<file path="src/rtl/ahb_arbiter_n_pkg.sv">
// Shared encodings for the N-master AHB-style bus arbiter.
package ahb_arb_pkg;

  typedef enum logic [1:0] {
    RESP_OKAY  = 2'b00,
    RESP_ERROR = 2'b01,
    RESP_RETRY = 2'b10,
    RESP_SPLIT = 2'b11
  } resp_e;

  typedef enum logic [1:0] {
    IDLE = 2'b00,
    ADDR = 2'b01,
    DATA = 2'b10,
    REL  = 2'b11
  } state_e;

  // Owner-id width; a lone bit still suffices for two masters.
  function automatic int id_w(input int n);
    return (n > 2) ? $clog2(n) : 1;
  endfunction

endpackage

</file>
<file path="src/rtl/ahb_arbiter_n_if.sv">
// Request/response and grant bundle between the masters, slave and arbiter.
interface ahb_arbiter_n_if import ahb_arb_pkg::*; #(
  parameter int NUM_MASTERS = 2
);
  localparam int ID_W = id_w(NUM_MASTERS);

  logic [NUM_MASTERS-1:0] busreq;
  logic                   ready;
  resp_e                  response;
  logic [NUM_MASTERS-1:0] hsplit;
  logic [NUM_MASTERS-1:0] grant;
  logic [ID_W-1:0]        master_id;
  logic                   addr_phase;
  logic                   data_phase;
  logic [NUM_MASTERS-1:0] split_mask;
  logic                   error;

  modport master (
    input  busreq, ready, response, hsplit,
    output grant, master_id, addr_phase, data_phase, split_mask, error
  );

  modport slave (
    output busreq, ready, response, hsplit,
    input  grant, master_id, addr_phase, data_phase, split_mask, error
  );
endinterface

</file>
<file path="src/rtl/ahb_arbiter_n_picker.sv">
// Combinational winner selection: lowest index first, or rotating from ptr+1.
// Zero latency; no handshake.
module rr_priority_picker import ahb_arb_pkg::*; #(
  parameter int NUM_MASTERS = 2,
  localparam int ID_W = id_w(NUM_MASTERS)
) (
  input  logic [NUM_MASTERS-1:0] req_i,
  input  logic [ID_W-1:0]        ptr_i,
  input  logic                   rr_en_i,
  output logic [NUM_MASTERS-1:0] onehot_o,
  output logic [ID_W-1:0]        idx_o
);

  logic [ID_W-1:0] cand;
  logic            found;

  always_comb begin
    onehot_o = '0;
    idx_o    = '0;
    found    = 1'b0;
    cand     = '0;
    for (int k = 0; k < NUM_MASTERS; k++) begin
      cand = rr_en_i ? ID_W'((int'(ptr_i) + 1 + k) % NUM_MASTERS) : ID_W'(k);
      if (!found && req_i[cand]) begin
        found          = 1'b1;
        onehot_o[cand] = 1'b1;
        idx_o          = cand;
      end
    end
  end

endmodule

</file>
<file path="src/rtl/ahb_arbiter_n.sv">
// N-master bus arbiter: registered one-hot grant, 1 clock from IDLE/REL to ADDR.
// Slave stalls via ready; SPLIT parks the owner until its hsplit strobe.
module ahb_arbiter_n import ahb_arb_pkg::*; #(
  parameter int NUM_MASTERS = 2,
  parameter int RR_MODE     = 0,
  parameter int MAX_HOLD    = 16,
  localparam int ID_W = id_w(NUM_MASTERS)
) (
  input  logic            clk,
  input  logic            rst,
  ahb_arbiter_n_if.master bus
);

  state_e                 state_q, state_d;
  logic [NUM_MASTERS-1:0] grant_q, grant_d;
  logic [ID_W-1:0]        id_q, id_d;
  logic [ID_W-1:0]        rr_q, rr_d;
  logic [7:0]             hold_q, hold_d;
  logic [NUM_MASTERS-1:0] split_q, split_d;
  logic                   error_q, error_d;
  logic                   rearb;

  logic [NUM_MASTERS-1:0] eligible;
  logic [NUM_MASTERS-1:0] pick_oh;
  logic [ID_W-1:0]        pick_idx;

  assign eligible = bus.busreq & ~split_q;

  rr_priority_picker #(.NUM_MASTERS(NUM_MASTERS)) u_pick (
    .req_i    (eligible),
    .ptr_i    (rr_q),
    .rr_en_i  (RR_MODE != 0),
    .onehot_o (pick_oh),
    .idx_o    (pick_idx)
  );

  always_comb begin
    state_d = state_q;
    grant_d = grant_q;
    id_d    = id_q;
    rr_d    = rr_q;
    hold_d  = hold_q;
    split_d = split_q & ~bus.hsplit;
    error_d = 1'b0;
    rearb   = 1'b0;
    case (state_q)
      IDLE, REL: rearb = 1'b1;
      ADDR: if (bus.ready) state_d = DATA;
      DATA: begin
        if (bus.ready) begin
          hold_d = (hold_q == 8'hFF) ? hold_q : hold_q + 8'd1;
          if (bus.busreq[id_q] && (int'(hold_q) + 1 < MAX_HOLD)) state_d = ADDR;
          else rearb = 1'b1;
        end else if (bus.response != RESP_OKAY) begin
          // First cycle of a two-cycle response; REL absorbs the second.
          state_d = REL;
          grant_d = '0;
          if (bus.response == RESP_SPLIT) split_d[id_q] = 1'b1;
          if (bus.response == RESP_ERROR) error_d = 1'b1;
        end
      end
      default: state_d = IDLE;
    endcase
    if (rearb) begin
      if (|eligible) begin
        state_d = ADDR;
        grant_d = pick_oh;
        id_d    = pick_idx;
        rr_d    = pick_idx;
        hold_d  = '0;
      end else begin
        state_d = IDLE;
        grant_d = '0;
      end
    end
  end

  always_ff @(posedge clk or negedge rst) begin
    if (!rst) begin
      state_q <= IDLE;
      grant_q <= '0;
      id_q    <= '0;
      rr_q    <= '0;
      hold_q  <= '0;
      split_q <= '0;
      error_q <= 1'b0;
    end else begin
      state_q <= state_d;
      grant_q <= grant_d;
      id_q    <= id_d;
      rr_q    <= rr_d;
      hold_q  <= hold_d;
      split_q <= split_d;
      error_q <= error_d;
    end
  end

  assign bus.grant      = grant_q;
  assign bus.master_id  = id_q;
  assign bus.addr_phase = (state_q == ADDR);
  assign bus.data_phase = (state_q == DATA);
  assign bus.split_mask = split_q;
  assign bus.error      = error_q;

endmodule

</file>
<file path="src/flat_wrapper.sv">
// flat-port wrapper written by rule: the top's interface ports become plain ports
module ahb_arbiter_n_flat import ahb_arb_pkg::*;
#(
  parameter int NUM_MASTERS = 2,
  parameter int RR_MODE     = 0,
  parameter int MAX_HOLD    = 16,
  localparam int ID_W = id_w(NUM_MASTERS)
)
  (clk, rst, bus_busreq, bus_ready, bus_response, bus_hsplit, bus_grant, bus_master_id, bus_addr_phase, bus_data_phase, bus_split_mask, bus_error);
  ahb_arbiter_n_if #(.NUM_MASTERS(NUM_MASTERS)) bus_i ();
  input  logic clk;
  input  logic rst;
  input wire logic [$bits(bus_i.busreq)-1:0] bus_busreq;
  input wire logic [$bits(bus_i.ready)-1:0] bus_ready;
  input wire logic [$bits(bus_i.response)-1:0] bus_response;
  input wire logic [$bits(bus_i.hsplit)-1:0] bus_hsplit;
  output wire logic [$bits(bus_i.grant)-1:0] bus_grant;
  output wire logic [$bits(bus_i.master_id)-1:0] bus_master_id;
  output wire logic [$bits(bus_i.addr_phase)-1:0] bus_addr_phase;
  output wire logic [$bits(bus_i.data_phase)-1:0] bus_data_phase;
  output wire logic [$bits(bus_i.split_mask)-1:0] bus_split_mask;
  output wire logic [$bits(bus_i.error)-1:0] bus_error;
  assign bus_i.busreq = bus_busreq;
  assign bus_i.ready = bus_ready;
  assign bus_i.response = bus_response;
  assign bus_i.hsplit = bus_hsplit;
  assign bus_grant = bus_i.grant;
  assign bus_master_id = bus_i.master_id;
  assign bus_addr_phase = bus_i.addr_phase;
  assign bus_data_phase = bus_i.data_phase;
  assign bus_split_mask = bus_i.split_mask;
  assign bus_error = bus_i.error;
  ahb_arbiter_n #(.NUM_MASTERS(NUM_MASTERS), .RR_MODE(RR_MODE), .MAX_HOLD(MAX_HOLD)) u_core (.clk(clk), .rst(rst), .bus(bus_i));
endmodule
</file>
<file path="config.mk">
export PLATFORM = ihp-sg13g2
export DESIGN_NAME = ahb_arbiter_n_flat
export DESIGN_NICKNAME = d
export VERILOG_FILES = /design/src/rtl/ahb_arbiter_n_pkg.sv /design/src/rtl/ahb_arbiter_n_if.sv /design/src/rtl/ahb_arbiter_n_picker.sv /design/src/rtl/ahb_arbiter_n.sv /design/src/flat_wrapper.sv
export SDC_FILE = /design/constraint.sdc
export NUM_CORES = 1
export LEC_CHECK = 0
export ABC_AREA = 0
export BUFFER_PORTS_ARGS = -buffer_cell sg13g2_buf_2
export CAP_MARGIN = 40
export CORE_MARGIN = 35
export CORE_UTILIZATION = 35
export DETAILED_ROUTE_END_ITERATION = 10
export GPL_ROUTABILITY_DRIVEN = 0
export GPL_TIMING_DRIVEN = 0
export PLACE_DENSITY = 0.62
export REMOVE_ABC_BUFFERS = 1
export SETUP_SLACK_MARGIN = 0.1
export SYNTH_ARGS = -nofsm -noshare
export SYNTH_HDL_FRONTEND = slang
export SYNTH_HIERARCHICAL = 1
export SYNTH_SLANG_ARGS = --single-unit
export TNS_END_PERCENT = 1
</file>
<file path="constraint.sdc">
create_clock -name clk -period 1.33 [get_ports clk]
set_input_delay 0.399 -clock clk [delete_from_list [all_inputs] [get_ports clk]]
set_output_delay 0.399 -clock clk [all_outputs]
set_load 0.05 [all_outputs]
</file>
==> impl_metrics.json <==
{
  "grt_usage_pct": 2.31,
  "dr.pass1.iters": 4,
  "post-route-util_pct": 42.3,
  "grt-ovfl-total": 0,
  "maxSlewViolCount": 0,
  "grt_pass1_vias": 750,
  "syn_to_final_growth_pct": 13.5,
  "cts_root_buffer": "buf_2",
  "diodes": 0,
  "cts.clk_slew.worst_paths_ns": 0.05,
  "n_tap_cell": 0,
  "numCtsBuffers": 5,
  "top_layer": "Metal4",
  "hpwl_um": 2470,
  "placed_area_um2": 1750,
  "clock-sinks": 16,
  "finalSetupViolations": 0,
  "final_cell_area_um2": 1840,
  "yosys.area_share.simple_pct": 25.5,
  "dr_wl_metal4_um": 5,
  "status": "finished clean",
  "wl_metal3_um": 1130,
  "core_um2": 4350,
  "cp-start-kind": "register",
  "fmax_ghz": 0.852,
  "crit_required_ns": 0.93,
  "ys_ff_latch": 16,
  "path_cells": "nand2b_2, inv_1, buf_4",
  "fillers": 282,
  "final_common_cell": "buf_2",
  "die-width_um": 138,
  "p_leak_nw": 162,
  "cp_slowest_stage_delay_ns": 0.23,
  "seq_area_um2": 786,
  "insertion_delay_ns": 0.19,
  "vias": 740,
  "die_h_um": 138,
  "critical_path_class": "register to primary output",
  "ctsHoldBuffers": 0,
  "endpoint_kind": "primary output",
  "critical-path-top-delay-family": "flip-flops",
  "synth_compound_area_share_pct": 12.9,
  "cellPowerDensity_nw_per_um2": 810,
  "pin_count": 17,
  "muxShareOfSynthArea_pct": 2.35,
  "critPathArrivalTime_ns": 0.77,
  "row_count": 17,
  "clock_skew_ns": 0.00317,
  "drt_iter0_drc": 23,
  "maxCapViolCount": 0,
  "tightest_slew_ns": 0.246,
  "drive_gt1_share_pct": 20.5,
  "mostFrequentLayoutCells": "21 x buf_2, 15 x dfrbpq_1, 11 x inv_1",
  "wl_metal2_um": 1970,
  "yosys.cell_types.count": 28,
  "synth_comb_area_leader": "simple AND/OR/NAND/NOR gates",
  "cts_buffer_depth": 2,
  "crit_path_top_delay_cell": "dfrbpq_1",
  "crit_buf_inv": 2,
  "route.detailed.drc": 0,
  "peakVddDrop_mv": 4.94,
  "hold_viol_final": 0,
  "wl_per_cell_um": 24.5,
  "ys_warn_count": 5,
  "die_area_um2": 19100,
  "antenna_found_initial": 0,
  "fanout_violations": 0,
  "io_buffers": 16,
  "wl_um": 3110,
  "htreeDepth": 2,
  "power_mw": 1.49,
  "ys.flop_type": "dfrbpq_1",
  "initial_core_util_pct": 37.3,
  "avgViaCountPerCell": 5.83,
  "ant_nets": 0,
  "relSlewSlack_pct": 90.2,
  "syn_inst": 102,
  "path_max_fanout": 7,
  "rsz0062_at_grt": "yes",
  "nNetsFinal": 138,
  "seq_area_frac_synth_pct": 48.4,
  "multiInputGateArea_um2": 738,
  "netlist_area_um2": 1620,
  "finalCritPeriodShare_pct": 88.2,
  "syn_avg_cell_area_um2": 15.9,
  "grt_max_degree": 9,
  "cts_tree": "built",
  "synth_xor_area_share_pct": 4.48,
  "hp-class": "register to register",
  "min_period_ns": 1.17,
  "grt_pass1_wl_um": 4820
}
-- per-layer routing --
layer | global-route usage [%] | up-vias
Metal4 | 0 | 0
Metal2 | 6.24 | 323
Metal1 | - | 413
Metal3 | 3.32 | 4
Metal5 | 0 | -
-- tightest hold or removal path, stage by stage (launching register included) --
cell      delay [ns]
dfrbpq_1        0.18
inv_1           0.04
o21ai_1         0.05
-- worst paths after layout --
path / startpoint / to / slack [ns] / cells after the start
setup reg to reg: u_core/state_q[0]$_DFFE_PN0P_ / u_core/rr_q$_DFFE_PN0P_ / 0.20 / 4
setup / recovery: u_core/state_q[0]$_DFFE_PN0P_ / bus_data_phase / 0.16 / 3
min in group asynchronous: rst / u_core/bus.split_mask[1]$_DFF_PN0_ / 0.63 / 2
hold reg to reg: u_core/bus.grant[1]$_DFFE_PN0P_ / u_core/bus.grant[1]$_DFFE_PN0P_ / 0.31 / 2
hold / removal: u_core/bus.grant[1]$_DFFE_PN0P_ / u_core/bus.grant[1]$_DFFE_PN0P_ / 0.31 / 2
max in group asynchronous: rst / u_core/hold_q[4]$_DFF_PN0_ / 0.66 / 2
-- repair_timing --
action,CTS,global route
resized for setup,0,3
setup buffers,2,2
setup endpoints to repair,7,3
pin swaps,1,1
-- synthesized netlist by cell type, types with 4 or more instances --
library cell | number | share of area (%)
dfrbpq_1 | 16 | 48
inv_1 | 11 | 3.7
a21oi_1 | 8 | 4.5
nand2b_1 | 8 | 4.5
nor2_1 | 7 | 3.1
o21ai_1 | 6 | 3.4
nand2_1 | 5 | 2.2
nor3_1 | 5 | 2.8
a221oi_1 | 4 | 3.6
nand3_1 | 4 | 2.2
-- cell type report --
class / count / area share, %
multi-input cells: 71 / 40.1
repair buffers: 22 / 10.7
inverters: 11 / 3.25
clock buffers: 5 / 2.47
flip-flops and latches: 16 / 42.7
tie cells: 2 / 0.789
-- kinds of logic after synthesis --
logic type                after synthesis
buffers and inverters                  14
and+or+nand+nor                        44
other                                   1
DFF                                    16
xor gates and xnor gates                5
AOI/OAI and AO/OA                      20
muxes                                   2
-- power breakdown --
group | switching (mW) | internal, mW | total, mW
Clock | 0.105 | 0.0742 | 0.180
Sequential | 0.0597 | 0.770 | 0.830
Combinational | 0.298 | 0.183 | 0.481
Total | 0.464 | 1.03 | 1.49
-- flip-flops by register name (all words and copies together) (netlist names) --
register               flops
u_core/bus.split_mask      2
u_core/bus.error           1
u_core/bus.grant           2
u_core/hold_q              8
u_core/state_q             2
u_core/rr_q                1
-- stage by stage --
stage	cells	hold slack, ns	setup slack (ns)	TNS, ns
3_3_place_gp	116	0.289	-0.265	-1.16
2_1_floorplan	100	0.291	0.0534	0
6_report	127	0.306	0.156	0
3_5_place_dp	118	0.293	-0.243	-1.02
5_1_grt	127	0.323	0.0642	0
4_1_cts	125	0.308	0.116	0
(Power assumes the default switching activity.)
